## src/rtl/ysyx22041405_lsu_ctrl.sv

```systemverilog
// ysyx22041405_lsu_ctrl: load/store sequencer from the MEM stage onto a 64-bit req/gnt/rvalid data bus
module ysyx22041405_lsu_ctrl #(
    parameter int WIDTH = 32,
    parameter int BUS_W = 64
) (
    input  logic               clk,
    input  logic               rst,
    input  logic               ex_valid,
    output logic               ex_ready,
    input  logic [WIDTH-1:0]   ex_addr,
    input  logic [WIDTH-1:0]   ex_wdata,
    input  logic               ex_re,
    input  logic               ex_we,
    input  logic [1:0]         ex_size,
    input  logic               ex_unsigned,
    output logic               rsp_valid,
    output logic [WIDTH-1:0]   rsp_rdata,
    output logic               rsp_err,
    output logic               stall,
    output logic               mem_req,
    input  logic               mem_gnt,
    output logic               mem_we,
    output logic [WIDTH-1:0]   mem_addr,
    output logic [BUS_W-1:0]   mem_wdata,
    output logic [7:0]         mem_wmask,
    input  logic               mem_rvalid,
    input  logic [BUS_W-1:0]   mem_rdata,
    input  logic               mem_err
);
    localparam logic [1:0] IDLE = 2'd0, ISSUE = 2'd1, WAIT = 2'd2, DONE = 2'd3;

    logic [1:0]       state_q, state_d;
    logic [WIDTH-1:0] addr_q, addr_d, rdata_q, rdata_d;
    logic [2:0]       off_q, off_d;
    logic [1:0]       size_q, size_d;
    logic             uns_q, uns_d, we_q, we_d, err_q, err_d;
    logic [BUS_W-1:0] wdata_q, wdata_d;
    logic [7:0]       mask_q, mask_d;
    logic             bad, nop;
    logic [7:0]       base;
    logic [WIDTH-1:0] sh, ld;

    assign bad  = (ex_size == 2'b11) | (ex_re & ex_we) | (ex_size == 2'b01 & ex_addr[0]) |
                  (ex_size == 2'b10 & ex_addr[1:0] != 2'b00);
    assign nop  = ~ex_re & ~ex_we;
    assign base = ex_size == 2'b00 ? 8'h01 : ex_size == 2'b01 ? 8'h03 : 8'h0F;
    // lane extraction: shift the addressed bytes down to bit 0, then extend by size
    assign sh   = WIDTH'(mem_rdata >> {off_q, 3'b000});
    assign ld   = size_q == 2'b00 ? {{(WIDTH-8){~uns_q & sh[7]}}, sh[7:0]} :
                  size_q == 2'b01 ? {{(WIDTH-16){~uns_q & sh[15]}}, sh[15:0]} : sh;

    always_comb begin
        state_d = state_q;
        addr_d  = addr_q;
        rdata_d = rdata_q;
        off_d   = off_q;
        size_d  = size_q;
        uns_d   = uns_q;
        we_d    = we_q;
        err_d   = err_q;
        wdata_d = wdata_q;
        mask_d  = mask_q;
        if (state_q == IDLE && ex_valid) begin
            addr_d  = {ex_addr[WIDTH-1:3], 3'b000};
            off_d   = ex_addr[2:0];
            size_d  = ex_size;
            uns_d   = ex_unsigned;
            we_d    = ex_we;
            mask_d  = base << ex_addr[2:0];
            wdata_d = ~ex_we ? '0 : ex_size == 2'b00 ? {(BUS_W/8){ex_wdata[7:0]}} :
                      ex_size == 2'b01 ? {(BUS_W/16){ex_wdata[15:0]}} : {(BUS_W/WIDTH){ex_wdata}};
            err_d   = bad;
            rdata_d = '0;
            state_d = (bad | nop) ? DONE : ISSUE;
        end else if (state_q == ISSUE) begin
            state_d = mem_gnt ? WAIT : ISSUE;
        end else if (state_q == WAIT && mem_rvalid) begin
            err_d   = mem_err;
            rdata_d = (we_q | mem_err) ? '0 : ld;
            state_d = DONE;
        end else if (state_q == DONE) begin
            state_d = IDLE;
        end
    end

    always_ff @(posedge clk) begin
        if (rst) begin
            state_q <= IDLE;
            addr_q  <= '0;
            rdata_q <= '0;
            off_q   <= '0;
            size_q  <= '0;
            uns_q   <= 1'b0;
            we_q    <= 1'b0;
            err_q   <= 1'b0;
            wdata_q <= '0;
            mask_q  <= '0;
        end else begin
            state_q <= state_d;
            addr_q  <= addr_d;
            rdata_q <= rdata_d;
            off_q   <= off_d;
            size_q  <= size_d;
            uns_q   <= uns_d;
            we_q    <= we_d;
            err_q   <= err_d;
            wdata_q <= wdata_d;
            mask_q  <= mask_d;
        end
    end

    assign ex_ready  = (state_q == IDLE) & ~rst;
    assign stall     = (ex_valid & state_q == IDLE) | state_q == ISSUE | state_q == WAIT;
    assign mem_req   = state_q == ISSUE;
    assign mem_we    = mem_req & we_q;
    assign mem_addr  = mem_req ? addr_q : '0;
    assign mem_wdata = mem_req ? wdata_q : '0;
    assign mem_wmask = mem_we ? mask_q : 8'h00;
    assign rsp_valid = state_q == DONE;
    assign rsp_err   = rsp_valid & err_q;
    assign rsp_rdata = rsp_valid ? rdata_q : '0;
endmodule
```

## config.mk

```make
export PLATFORM = asap7
export DESIGN_NAME = ysyx22041405_lsu_ctrl
export DESIGN_NICKNAME = d
export VERILOG_FILES = /design/src/rtl/ysyx22041405_lsu_ctrl.sv
export SDC_FILE = /design/constraint.sdc
export NUM_CORES = 1
export LEC_CHECK = 0
export BUFFER_PORTS_ARGS = -buffer_cell BUFx2_ASAP7_75t_R
export CORE_MARGIN = 0.5
export CORE_UTILIZATION = 53
export CORNER = WC
export CTS_CLUSTER_SIZE = 16
export DETAILED_ROUTE_END_ITERATION = 10
export PLACE_DENSITY = 0.88
export SLEW_MARGIN = 30
export SYNTH_ARGS = -nofsm -noshare
export SYNTH_HDL_FRONTEND = slang
export SYNTH_SLANG_ARGS = --single-unit
export TNS_END_PERCENT = 10
```

## constraint.sdc

```tcl
# times in ps, capacitances in fF
create_clock -name clk -period 570 [get_ports clk]
set_clock_uncertainty 5 [all_clocks]
set_input_delay 114 -clock clk [delete_from_list [all_inputs] [get_ports clk]]
set_output_delay 114 -clock clk [all_outputs]
set_load 2 [all_outputs]
```

== After elaboration in Yosys (flattened, before gate mapping) ==
Cells that the tools add are included.

* Bits in registers: 143
* Input port bits: 139
* Word-level logic and storage cells: 74
* Output and inout port bits: 142

* Reduce and logical (&&, ||, !) cells: 11
* Shift operators: 2
* Eq/ne operators: 8
* Bitwise gates (word level): 22
* Muxes and demuxes: 21

{| class="wikitable"
|+ Operator list
! operator !! number
|-
| two-way mux 64 bit || 4
|-
| two-way mux 32 bit || 5
|-
| right shift 64 x 6 -> 32 bit || 1
|-
| two-way mux 2 bit || 6
|-
| AND 1 bit || 10
|-
| equality test 2 bit (second input constant) || 4
|-
| two-way mux 4 bit || 2
|-
| two-way mux 8 bit || 1
|-
| << shifter 4 x 3 -> 8 bit || 1
|-
| bitwise OR 1 bit || 7
|-
| equality test 2 x 1 -> 1 bit (second input constant) || 3
|-
| logical NOT 2 bit || 3
|-
| NOT 1 bit || 5
|-
| AND reduction 2 bit || 2
|-
| nonzero test 2 bit || 2
|-
| nonzero test 4 bit || 1
|-
| two-way mux 1 bit || 3
|-
| logical AND 1 bit || 2
|-
| inequality test 2 x 1 -> 1 bit (second input constant) || 1
|-
| OR reduction 2 bit || 1
|}

== Logic depth before layout (Yosys ltp) ==
Gate-level depths: netlist of run 1.

* Depth in word-level cells: 7
* Depth in mapped cells: 9

== Worst setup path after synthesis of run 1 ==
No wires, ideal clock.

* Path type: flip-flop to output port
* From: reg state_q[0]
* To: out mem_wdata[32]
* Stages on the path, launching flop included: 7
* Buffers on the path: 3
* Arrival: 396.1 ps
* Data required time: 451.0 ps
* Path slack: 54.9 ps
* Path through: DFFHQNx1 INVx1 BUFx2 NAND2x1 BUFx2 NOR2x1 BUFx2

* Longest elaborated chain between the ends: 2

{| class="wikitable"
|+ Ends and longest elaborated chain
! item !! RTL line !! source
|-
| start, declared || 32 || <nowiki>logic [1:0] state_q, state_d;</nowiki>
|-
| start signal, assigned || 99 || <nowiki>state_q <= state_d;</nowiki>
|-
| equality test 2 x 1 -> 1 bit || 114 || <nowiki>assign mem_req = state_q == ISSUE;</nowiki>
|-
| two-way mux 64 bit || 117 || <nowiki>assign mem_wdata = mem_req ? wdata_q : '0;</nowiki>
|-
| end, declared || 24 || <nowiki>output logic [BUS_W-1:0] mem_wdata,</nowiki>
|}

Every way passes these cells.

== Final worst setup path of run 1 ==
* From: reg state_q[0]
* To: out mem_wdata[62]

The elaborated chain is that of the path after synthesis.

==> flow_metrics.py, run 1 <==
metrics = {
    "run_status": {
        "outcome": "finished, final reports clean",
    },
    "setup_path": {
        "crit_required_ps": 451,
        "worstSetupPathType": "reg -> out",
        "crit_slowest_cell": "DFFHQNx1",
        "worst_setup_path_end_kind": "output pin",
        "crit_fanout": 25,
        "slowest_delay_ps": 107,
        "startpoint_type": "register",
        "cp_cell_sequence": "INVx1, NAND2x1, BUFx5, NOR2x1, BUFx2",
        "cp.arrival_ps": 449,
    },
    "clock_tree": {
        "path_clk_slew_ps": 60,
        "cts_max_path_buffers": 2,
        "hold_buffers": 0,
        "cts_root_buf": "BUFx4",
        "cts_tree": "built",
        "clkLatencyLatePin_ps": 103,
        "htree_levels": 3,
        "numClockSinks": 111,
        "cts_buffers": 9,
    },
    "sta": {
        "setup_violations": 0,
        "slew-limit-headroom": 0.342,
        "fin_crit_ps": 568,
        "worstMarginPinSlew_ps": 211,
        "finalHoldViolCount": 0,
        "fmax_ghz": 1.76,
        "hold_ws_ps": 34.4,
        "slew_violations": 0,
        "rsz0062_at_grt": "true",
        "period_share": 0.996,
    },
    "logic_synthesis": {
        "synth.distinct_cells": 29,
        "ys.warnings.count": 1,
        "postSynth.topFlopCell": "DFFHQNx1",
        "synthArstFlopShare": 0,
        "synth_seq_area_share": 0.280,
        "synth.cell_area_um2": 115,
        "netlist_instances": 1043,
        "ys_ff_latch": 111,
        "syn_area_per_cell_um2": 0.111,
    },
    "floorplan": {
        "die_h_um": 15.8,
        "dieArea_um2": 248,
        "pin_count": 281,
        "num_rows": 54,
        "die_w_um": 15.8,
        "coreArea_um2": 214,
        "start_util": 0.539,
    },
    "power_and_ir_drop": {
        "p_leak_nw": 1670,
        "power.density_nw_per_um2": 3830,
        "irDropWorstVdd_mv": 1.53,
        "finalPower_mw": 0.506,
    },
    "detailed_routing": {
        "antenna_left": 0,
        "wl_m2_um": 882,
        "vias_per_cell": 7.46,
        "drc": 0,
        "dr_wl_m4_um": 350,
        "post_drt_wl_per_cell_um": 2.07,
        "drt_pass1_iterations": 4,
        "drt-initial-drc-count": 291,
        "wl_m3_mm": 1.34,
        "vias": 9745,
        "routed_wl_mm": 2.70,
    },
    "run": {
        "cap_violations": 0,
    },
    "placement": {
        "postPlaceCellArea_um2": 129,
        "dpl.hpwl_mm": 2.07,
        "gp_congestion": 0.588,
        "port_buffers": 277,
        "place_inst": 1287,
    },
    "grt": {
        "grt_max_degree": 67,
        "grt_use_total": 0.129,
        "grt_pass1_vias": 9021,
        "grt_pass1_wl_mm": 4.17,
        "gr-total-overflow": 0,
    },
    "finish": {
        "antenna_cells": 0,
        "layout.nets": 1333,
        "final_common_cell": "BUFx2",
        "syn_to_final_growth_pct": 14.4,
        "nFillCells": 1065,
        "layout.cells.non_filler": 1307,
        "final_cell_mix": "BUFx2 (294), NOR2x1 (114), DFFHQNx1 (109)",
        "drive_gt1_frac": 0.465,
        "design_area_um2": 132,
    },
    "hold_path": {
        "hp-class": "in -> reg",
    },
}
==> report_power, final <==
group | switching, mW | total, mW | internal [mW]
registers | 0.0123 | 0.214 | 0.201
logic | 0.0951 | 0.185 | 0.0889
clock network | 0.0741 | 0.107 | 0.0327
total | 0.182 | 0.506 | 0.322
==> worst paths after layout <==
check | to | slack [ps] | cells after the start | from
hold reg to reg | wdata_q[58] | 74 | 1 | wdata_q[58]
setup reg to reg | rdata_q[1] | 47 | 7 | off_q[0]
setup / recovery | mem_wdata[62] | 2 | 5 | state_q[0]
hold / removal | wdata_q[35] | 34 | 3 | ex_wdata[3]
==> cell families (layout without fill, tap and decap cells) <==
| logic type | after synthesis | after routing | synth area share |
|---|---|---|---|
| AOI/OAI and AO/OA | 326 | 326 | 0.312 |
| xor gates and xnor gates | 1 | 1 | 0.00139 |
| buffers and inverters | 271 | 425 | 0.149 |
| DFF | 111 | 111 | 0.280 |
| other | 1 | 3 | 0.000379 |
| and+or+nand+nor | 333 | 333 | 0.256 |
==> metrics by stage <==
stage / TNS, ps / utilization / setup WS [ps]
finish: 0 / 0.617 / 2.49
global route: -377 / 0.617 / -15.1
CTS: 0 / 0.615 / 6.47
detailed placement: 0 / 0.601 / 63.0
global placement: 0 / 0.600 / 69.8
floorplan: 0 / - / 54.9
==> routing by layer <==
layer	vias to the layer above	track usage	share of wire
M7	-	0	0
M6	0	0	0
M5	0	0.0406	0.050
M4	196	0.0376	0.13
M3	814	0.270	0.49
M2	4989	0.279	0.33
M1	3746	-	-
==> sequential cells by signal (all words and copies together) (netlist names) <==
| name | flops |
|---|---|
| off_q | 3 |
| size_q | 2 |
| we_q | 1 |
| err_q | 1 |
| addr_q | 29 |
| mask_q | 8 |
| rdata_q | 32 |
| wdata_q | 32 |
| uns_q | 1 |
| state_q | 2 |
==> worst max-delay path: cells and delay by family, from the launching register on <==
family / cells / cell delay [ps]
AND/OR/NAND/NOR: 2 / 72
flip-flops: 1 / 107
buffers and inverters: 3 / 152
==> timing repair <==
action	CTS	global route
setup buffers	2	0
endpoints found under the setup margin	100	65
resized for setup	4	1
endpoints found under the hold margin	0	0
pin swaps	0	0
==> area by class of cell <==
| type | count | area, um^2 | share of cell area |
|---|---|---|---|
| Inverter | 101 | 4.46 | 0.0338 |
| Timing Repair Buffer | 308 | 23.2 | 0.175 |
| Multi-Input combinational cell | 660 | 65.9 | 0.499 |
| Sequential cell | 111 | 32.4 | 0.245 |
| Tap cell | 108 | 3.15 | 0.0238 |
| Tie cell | 3 | 0.131 | 0.000993 |
| Clock inverter | 7 | 1.92 | 0.0146 |
| Clock buffer | 9 | 0.919 | 0.00695 |
==> synth_stat cells (all sizes together), types with 19 or more instances <==
master / n / area (um^2)
AND2: 45 / 3.94
OA21: 46 / 4.69
NOR2: 114 / 9.97
AND3: 19 / 1.66
NAND2: 97 / 8.49
OR3: 22 / 1.92
AO32: 26 / 3.03
DFFHQN: 111 / 32.4
BUF: 170 / 12.8
OR2: 28 / 2.45
AO21: 90 / 7.89
OA211: 105 / 12.2
OAI22: 29 / 4.23
INV: 101 / 4.43
Power figures use the tool's default switching activity.
==> run 2: changes to the inputs <==
--- a/config.mk
+++ b/config.mk
@@ -7,11 +7,12 @@
 export LEC_CHECK = 0
 export BUFFER_PORTS_ARGS = -buffer_cell BUFx2_ASAP7_75t_R
 export CORE_MARGIN = 0.5
-export CORE_UTILIZATION = 53
+export CORE_UTILIZATION = 58
 export CORNER = WC
 export CTS_CLUSTER_SIZE = 16
 export DETAILED_ROUTE_END_ITERATION = 10
-export PLACE_DENSITY = 0.88
+export PLACE_DENSITY = 0.95
+export REMOVE_ABC_BUFFERS = 1
 export SLEW_MARGIN = 30
 export SYNTH_ARGS = -nofsm -noshare
 export SYNTH_HDL_FRONTEND = slang
==> constraint.sdc (replaced) <==
# times in ps, capacitances in fF
create_clock -name clk -period 665 [get_ports clk]
set_clock_uncertainty 5 [all_clocks]
set_input_delay 133 -clock clk [delete_from_list [all_inputs] [get_ports clk]]
set_output_delay 133 -clock clk [all_outputs]
set_load 2 [all_outputs]
==> run 2 against run 1 <==
Cell area is 0.70% lower. Die area down 8.1%. Register-to-register slack improved by 71 ps. Critical path depth unchanged. Global-route usage up 1.3 points. Flip-flop and latch count stayed put. Sequential share of layout area up 0.17 points. Combinational power is 14% lower. First-iteration DRC count down 13%. Worst hold slack gained 25 ps. Non-clock buffer count fell by 2. Core utilization grew 4.9 points. Critical path type unchanged. Largest cell class unchanged.
==> flow_metrics.py, run 2 (synthesis results as in run 1) <==
metrics = {
    "setup_path": {
        "rrSetupSlack_ps": 118,
        "crit_fanout": 11,
        "startpoint_type": "register",
        "slowest_delay_ps": 120,
        "worst_setup_path_end_kind": "output pin",
        "cp.arrival_ps": 488,
        "crit_required_ps": 527,
        "r2r_end": "rdata_q[5]",
        "worst_path_most_repeated_cell": "BUFx2",
        "crit_buf_inv": 3,
        "worstSetupPathType": "reg -> out",
        "cpLargestDelayFamily": "buffers and inverters",
        "crit_slowest_cell": "DFFHQNx1",
        "worstReg2RegStart": "off_q[0]",
        "cp_cell_sequence": "INVx2, NAND2x2, BUFx2, NOR2x1, BUFx2",
        "r2r.worst_path.cells": 9,
    },
    "grt": {
        "gr-total-overflow": 0,
        "grt_pass1_vias": 8857,
        "grt_pass1_wl_mm": 4.23,
        "grt_max_degree": 55,
        "grt_use_total": 0.142,
    },
    "placement": {
        "dpl.hpwl_mm": 2.04,
        "gp_congestion": 0.579,
        "port_buffers": 277,
        "pre_cts_ws_ps": 111,
        "postPlaceCellArea_um2": 128,
    },
    "sta": {
        "rsz0062_at_grt": "false",
        "hold_ws_ps": 59.0,
        "slew_violations": 0,
        "fmax_ghz": 1.60,
        "slew-limit-headroom": 0.346,
        "setup_ws_ps": 39.1,
        "worstMarginPinSlew_ps": 209,
        "finalHoldViolCount": 0,
        "period_share": 0.941,
        "setup_violations": 0,
        "fin_crit_ps": 626,
    },
    "clock_tree": {
        "path_clk_slew_ps": 52,
        "hold_buffers": 0,
        "cts_max_path_buffers": 2,
        "cts_root_buf": "BUFx4",
        "cts_tree": "built",
        "cts_buffers": 9,
        "numClockSinks": 111,
        "clkLatencyLatePin_ps": 102,
        "htree_levels": 3,
    },
    "detailed_routing": {
        "vias_per_cell": 7.43,
        "wl_m3_mm": 1.34,
        "drt-initial-drc-count": 253,
        "drt_pass1_iterations": 4,
        "dr_wl_m4_um": 404,
        "antenna_left": 0,
        "vias": 9671,
        "post_drt_wl_per_cell_um": 2.12,
        "routed_wl_mm": 2.75,
        "drc": 0,
        "wl_m2_um": 876,
    },
    "finish": {
        "final_util": 0.665,
        "nFillCells": 930,
        "ff_latch_area_um2": 32.4,
        "drive_gt1_frac": 0.464,
        "final_cell_mix": "BUFx2 (292), NOR2x1 (114), DFFHQNx1 (109)",
        "multi_input_area_um2": 65.9,
        "syn_to_final_growth_pct": 13.6,
        "reg_top3": "rdata_q (32), wdata_q (32), addr_q (29)",
        "design_area_um2": 131,
        "layout.nets": 1331,
        "final_common_cell": "BUFx2",
        "antenna_cells": 0,
    },
    "floorplan": {
        "die_h_um": 15.1,
        "dieArea_um2": 228,
        "pin_count": 281,
        "die_w_um": 15.1,
        "num_rows": 52,
        "coreArea_um2": 197,
        "start_util": 0.586,
    },
    "power_and_ir_drop": {
        "p_leak_nw": 1670,
        "irDropWorstVdd_mv": 1.29,
        "finalPower_mw": 0.435,
        "power.density_nw_per_um2": 3320,
    },
    "hold_path": {
        "hp-class": "in -> reg",
        "min_to": "wdata_q[35]",
        "worstHoldStart": "ex_wdata[3]",
        "min_path_cells": 3,
    },
    "run": {
        "cap_violations": 0,
    },
    "run_status": {
        "outcome": "finished, final reports clean",
    },
}
run 2: area by class of cell:
| cell class | instances | area share |
|---|---|---|
| clock buffers | 11 | 0.0109 |
| clock inverters | 5 | 0.00589 |
| inverters | 101 | 0.0341 |
| multi-input cells | 660 | 0.502 |
| flip-flops and latches | 111 | 0.247 |
| well taps | 104 | 0.0231 |
| tie cells | 3 | 0.00100 |
| repair buffers | 306 | 0.176 |
run 2: report_power, final:
| group | internal [mW] | total, mW | switching, mW |
|---|---|---|---|
| Sequential | 0.172 | 0.183 | 0.0104 |
| Combinational | 0.0767 | 0.160 | 0.0817 |
| Clock | 0.0368 | 0.0928 | 0.0560 |
run 2: repair_timing:
action                                  CTS  global route
pin swaps                                 0             0
endpoints found under the setup margin   28            41
cloned                                    0             0
resized for setup                         1             1
setup buffers                             0             0
run 2: worst min-delay path: cells and delay by family:
| family | cells | cell delay [ps] |
|---|---|---|
| buf+inv | 2 | 45 |
| compound gates | 1 | 17 |
run 2: per-layer routing:
layer	vias to the layer above	part of all wire	track usage
M1	3742	-	-
M2	4994	0.32	0.316
M3	789	0.49	0.295
M4	146	0.15	0.0323
M5	0	0.047	0.0463
M6	0	0	0
M7	-	0	0
run 2: how the worst max path moves through the flow:
| stage | start | endpoint | slack (ps) | cells past startpoint |
|---|---|---|---|---|
| after global routing | state_q[0] | mem_wdata[39] | 20 | 5 |
| final | state_q[0] | mem_wdata[39] | 39 | 5 |
| after global placement | state_q[0] | mem_wdata[39] | 123 | 5 |
| after floorplan | off_q[0] | rdata_q[16] | -455 | 6 |
| after detailed placement | state_q[0] | mem_wdata[39] | 111 | 5 |
| after CTS | state_q[0] | mem_wdata[39] | 12 | 5 |
run 2: metrics by stage:
stage / cells / TNS (ps)
after floorplan: 875 / -25362
after global placement: 1278 / 0
after detailed placement: 1281 / 0
after CTS: 1297 / 0
after global routing: 1301 / 0
final: 1301 / 0
==> run 3: changes to the inputs <==
--- a/config.mk
+++ b/config.mk
@@ -5,6 +5,7 @@
 export SDC_FILE = /design/constraint.sdc
 export NUM_CORES = 1
 export LEC_CHECK = 0
+export ABC_AREA = 1
 export BUFFER_PORTS_ARGS = -buffer_cell BUFx2_ASAP7_75t_R
 export CORE_MARGIN = 0.5
 export CORE_UTILIZATION = 58
==> run 3 against run 2 <==
Critical endpoint is now mem_wdata[43]. Worst setup slack got worse by 9.0 ps. Synthesized area increased by 0.82%. Flip-flop and latch count unchanged.
==> flow_metrics.py, run 3 <==
metrics = {
    "placement": {
        "dpl.hpwl_mm": 2.03,
        "port_buffers": 277,
        "gp_congestion": 0.579,
        "place_inst": 1309,
    },
    "grt": {
        "gr-total-overflow": 0,
        "grt_pass1_vias": 9236,
        "grt_max_degree": 75,
        "grt_use_total": 0.142,
        "grt_pass1_wl_mm": 4.23,
    },
    "setup_path": {
        "cp_cell_sequence": "INVx2, BUFx2, AND3x1, BUFx2",
        "crit_fanout": 40,
        "crit_required_ps": 527,
        "worstSetupPathType": "reg -> out",
        "worst_path_most_repeated_cell": "BUFx2",
        "slowest_delay_ps": 129,
        "startpoint_type": "register",
        "cp.arrival_ps": 497,
        "worst_setup_path_end_kind": "output pin",
        "crit_slowest_cell": "DFFHQNx1",
    },
    "clock_tree": {
        "post-cts-setup-buffers": 0,
        "clkLatencyLatePin_ps": 102,
        "path_clk_slew_ps": 59,
        "cts_resized": 0,
        "cts_root_buf": "BUFx4",
        "numClockSinks": 111,
        "htree_levels": 3,
        "cts_max_path_buffers": 2,
        "hold_buffers": 0,
        "cts_buffers": 9,
        "cts_tree": "built",
    },
    "detailed_routing": {
        "drc": 0,
        "drt_pass1_iterations": 4,
        "post_drt_wl_per_cell_um": 2.04,
        "vias": 9766,
        "routed_wl_mm": 2.71,
        "drt-initial-drc-count": 265,
        "antenna_left": 0,
        "vias_per_cell": 7.37,
    },
    "floorplan": {
        "dieArea_um2": 230,
        "coreArea_um2": 198,
        "die_w_um": 15.2,
        "num_rows": 52,
        "start_util": 0.588,
        "pin_count": 281,
        "die_h_um": 15.2,
    },
    "sta": {
        "fmax_ghz": 1.57,
        "slew_violations": 0,
        "rsz0062_at_grt": "false",
        "slew-limit-headroom": 0.302,
        "setup_violations": 0,
        "setup_tns_ps": 0,
        "period_share": 0.955,
        "worstMarginPinSlew_ps": 223,
        "fin_crit_ps": 635,
        "finalHoldViolCount": 0,
    },
    "finish": {
        "final_cell_mix": "BUFx2 (285), INVx1 (147), DFFHQNx1 (106)",
        "layout.cells.non_filler": 1326,
        "drive_gt1_frac": 0.371,
        "final_common_cell": "BUFx2",
        "final_util": 0.670,
        "reg_top3": "rdata_q (32), wdata_q (32), addr_q (29)",
        "layout.nets": 1357,
        "syn_to_final_growth_pct": 13.8,
        "antenna_cells": 0,
    },
    "run": {
        "cap_violations": 0,
    },
    "logic_synthesis": {
        "synth.cell_area_um2": 116,
        "yosys-top-cells-count": "INVx1 (149), BUFx2 (120), DFFHQNx1 (111)",
        "synth_area_leaders": "DFFHQNx1 (28%), AOI21x1 (8.4%), BUFx2 (7.5%)",
        "synthArstFlopShare": 0,
        "yosysMostFrequentCell": "INVx1",
        "ys_ff_latch": 111,
        "postSynth.topFlopCell": "DFFHQNx1",
        "syn_area_per_cell_um2": 0.111,
        "synth_seq_area_share": 0.278,
        "synth.distinct_cells": 28,
        "ys.warnings.count": 1,
        "synth_top_area_cell": "DFFHQNx1",
        "netlist_instances": 1053,
        "netlist.area_leader.share": 0.278,
    },
    "power_and_ir_drop": {
        "power.density_nw_per_um2": 3010,
        "irDropWorstVdd_mv": 1.36,
        "p_leak_nw": 1710,
    },
    "hold_path": {
        "hp-class": "in -> reg",
    },
    "run_status": {
        "outcome": "finished, final reports clean",
    },
}
run 3: layout make-up:
cell class / count / area [um^2]
Clock buffer: 9 / 0.919
Clock inverter: 6 / 1.31
Fill cell: 978 / 65.4
Inverter: 154 / 6.95
Multi-Input combinational cell: 643 / 65.5
Sequential cell: 111 / 32.5
Tap cell: 104 / 3.03
Tie cell: 3 / 0.131
Timing Repair Buffer: 296 / 22.2
run 3: through the flow:
step           area (um^2)  total power, mW  hold WS (ps)  setup slack (ps)
2_1_floorplan          105            0.289          86.8              -472
3_3_place_gp           130            0.315          87.8               146
3_5_place_dp           130            0.318          88.6               141
4_1_cts                132            0.397          42.8              40.4
5_1_grt                133            0.410          36.0              19.6
6_report               133            0.399          43.9              30.0
run 3: report_power, final:
group	total [mW]	internal, mW	leakage, nW	switching (mW)
Sequential	0.178	0.169	293	0.00869
Clock	0.0857	0.0259	28.8	0.0598
Combinational	0.135	0.0538	1380	0.0800
run 3: final timing paths:
check	from	end	slack [ps]	depth (start not counted)
setup reg to reg	off_q[0]	rdata_q[13]	116	8
setup / recovery	state_q[0]	mem_wdata[43]	30	4
hold reg to reg	wdata_q[50]	wdata_q[50]	88	2
hold / removal	ex_addr[12]	addr_q[12]	44	2
run 3: kinds of logic (layout without fill, tap and decap cells):
logic type / count (synthesis) / in the layout / share of synthesized area
simple gates: 323 / 323 / 0.247
compound gates: 320 / 320 / 0.316
buf+inv: 298 / 465 / 0.159
flops: 111 / 111 / 0.278
other cells: 1 / 3 / 0.000376
run 3: per-layer routing:
layer	vias up	share of wire	GRT usage	routed length [um]
M5	0	0.067	0.0624	182
M7	-	0	0	0
M1	3734	-	-	-
M4	225	0.12	0.0283	314
M3	799	0.48	0.279	1300
M2	5008	0.34	0.323	913
M6	0	0	0	0
run 3: critical path: cells and delay by family (launching register included):
kind                   cells  cell delay [ps]
buffers and inverters      3              174
flip-flops                 1              129
AND/OR/NAND/NOR            1               77
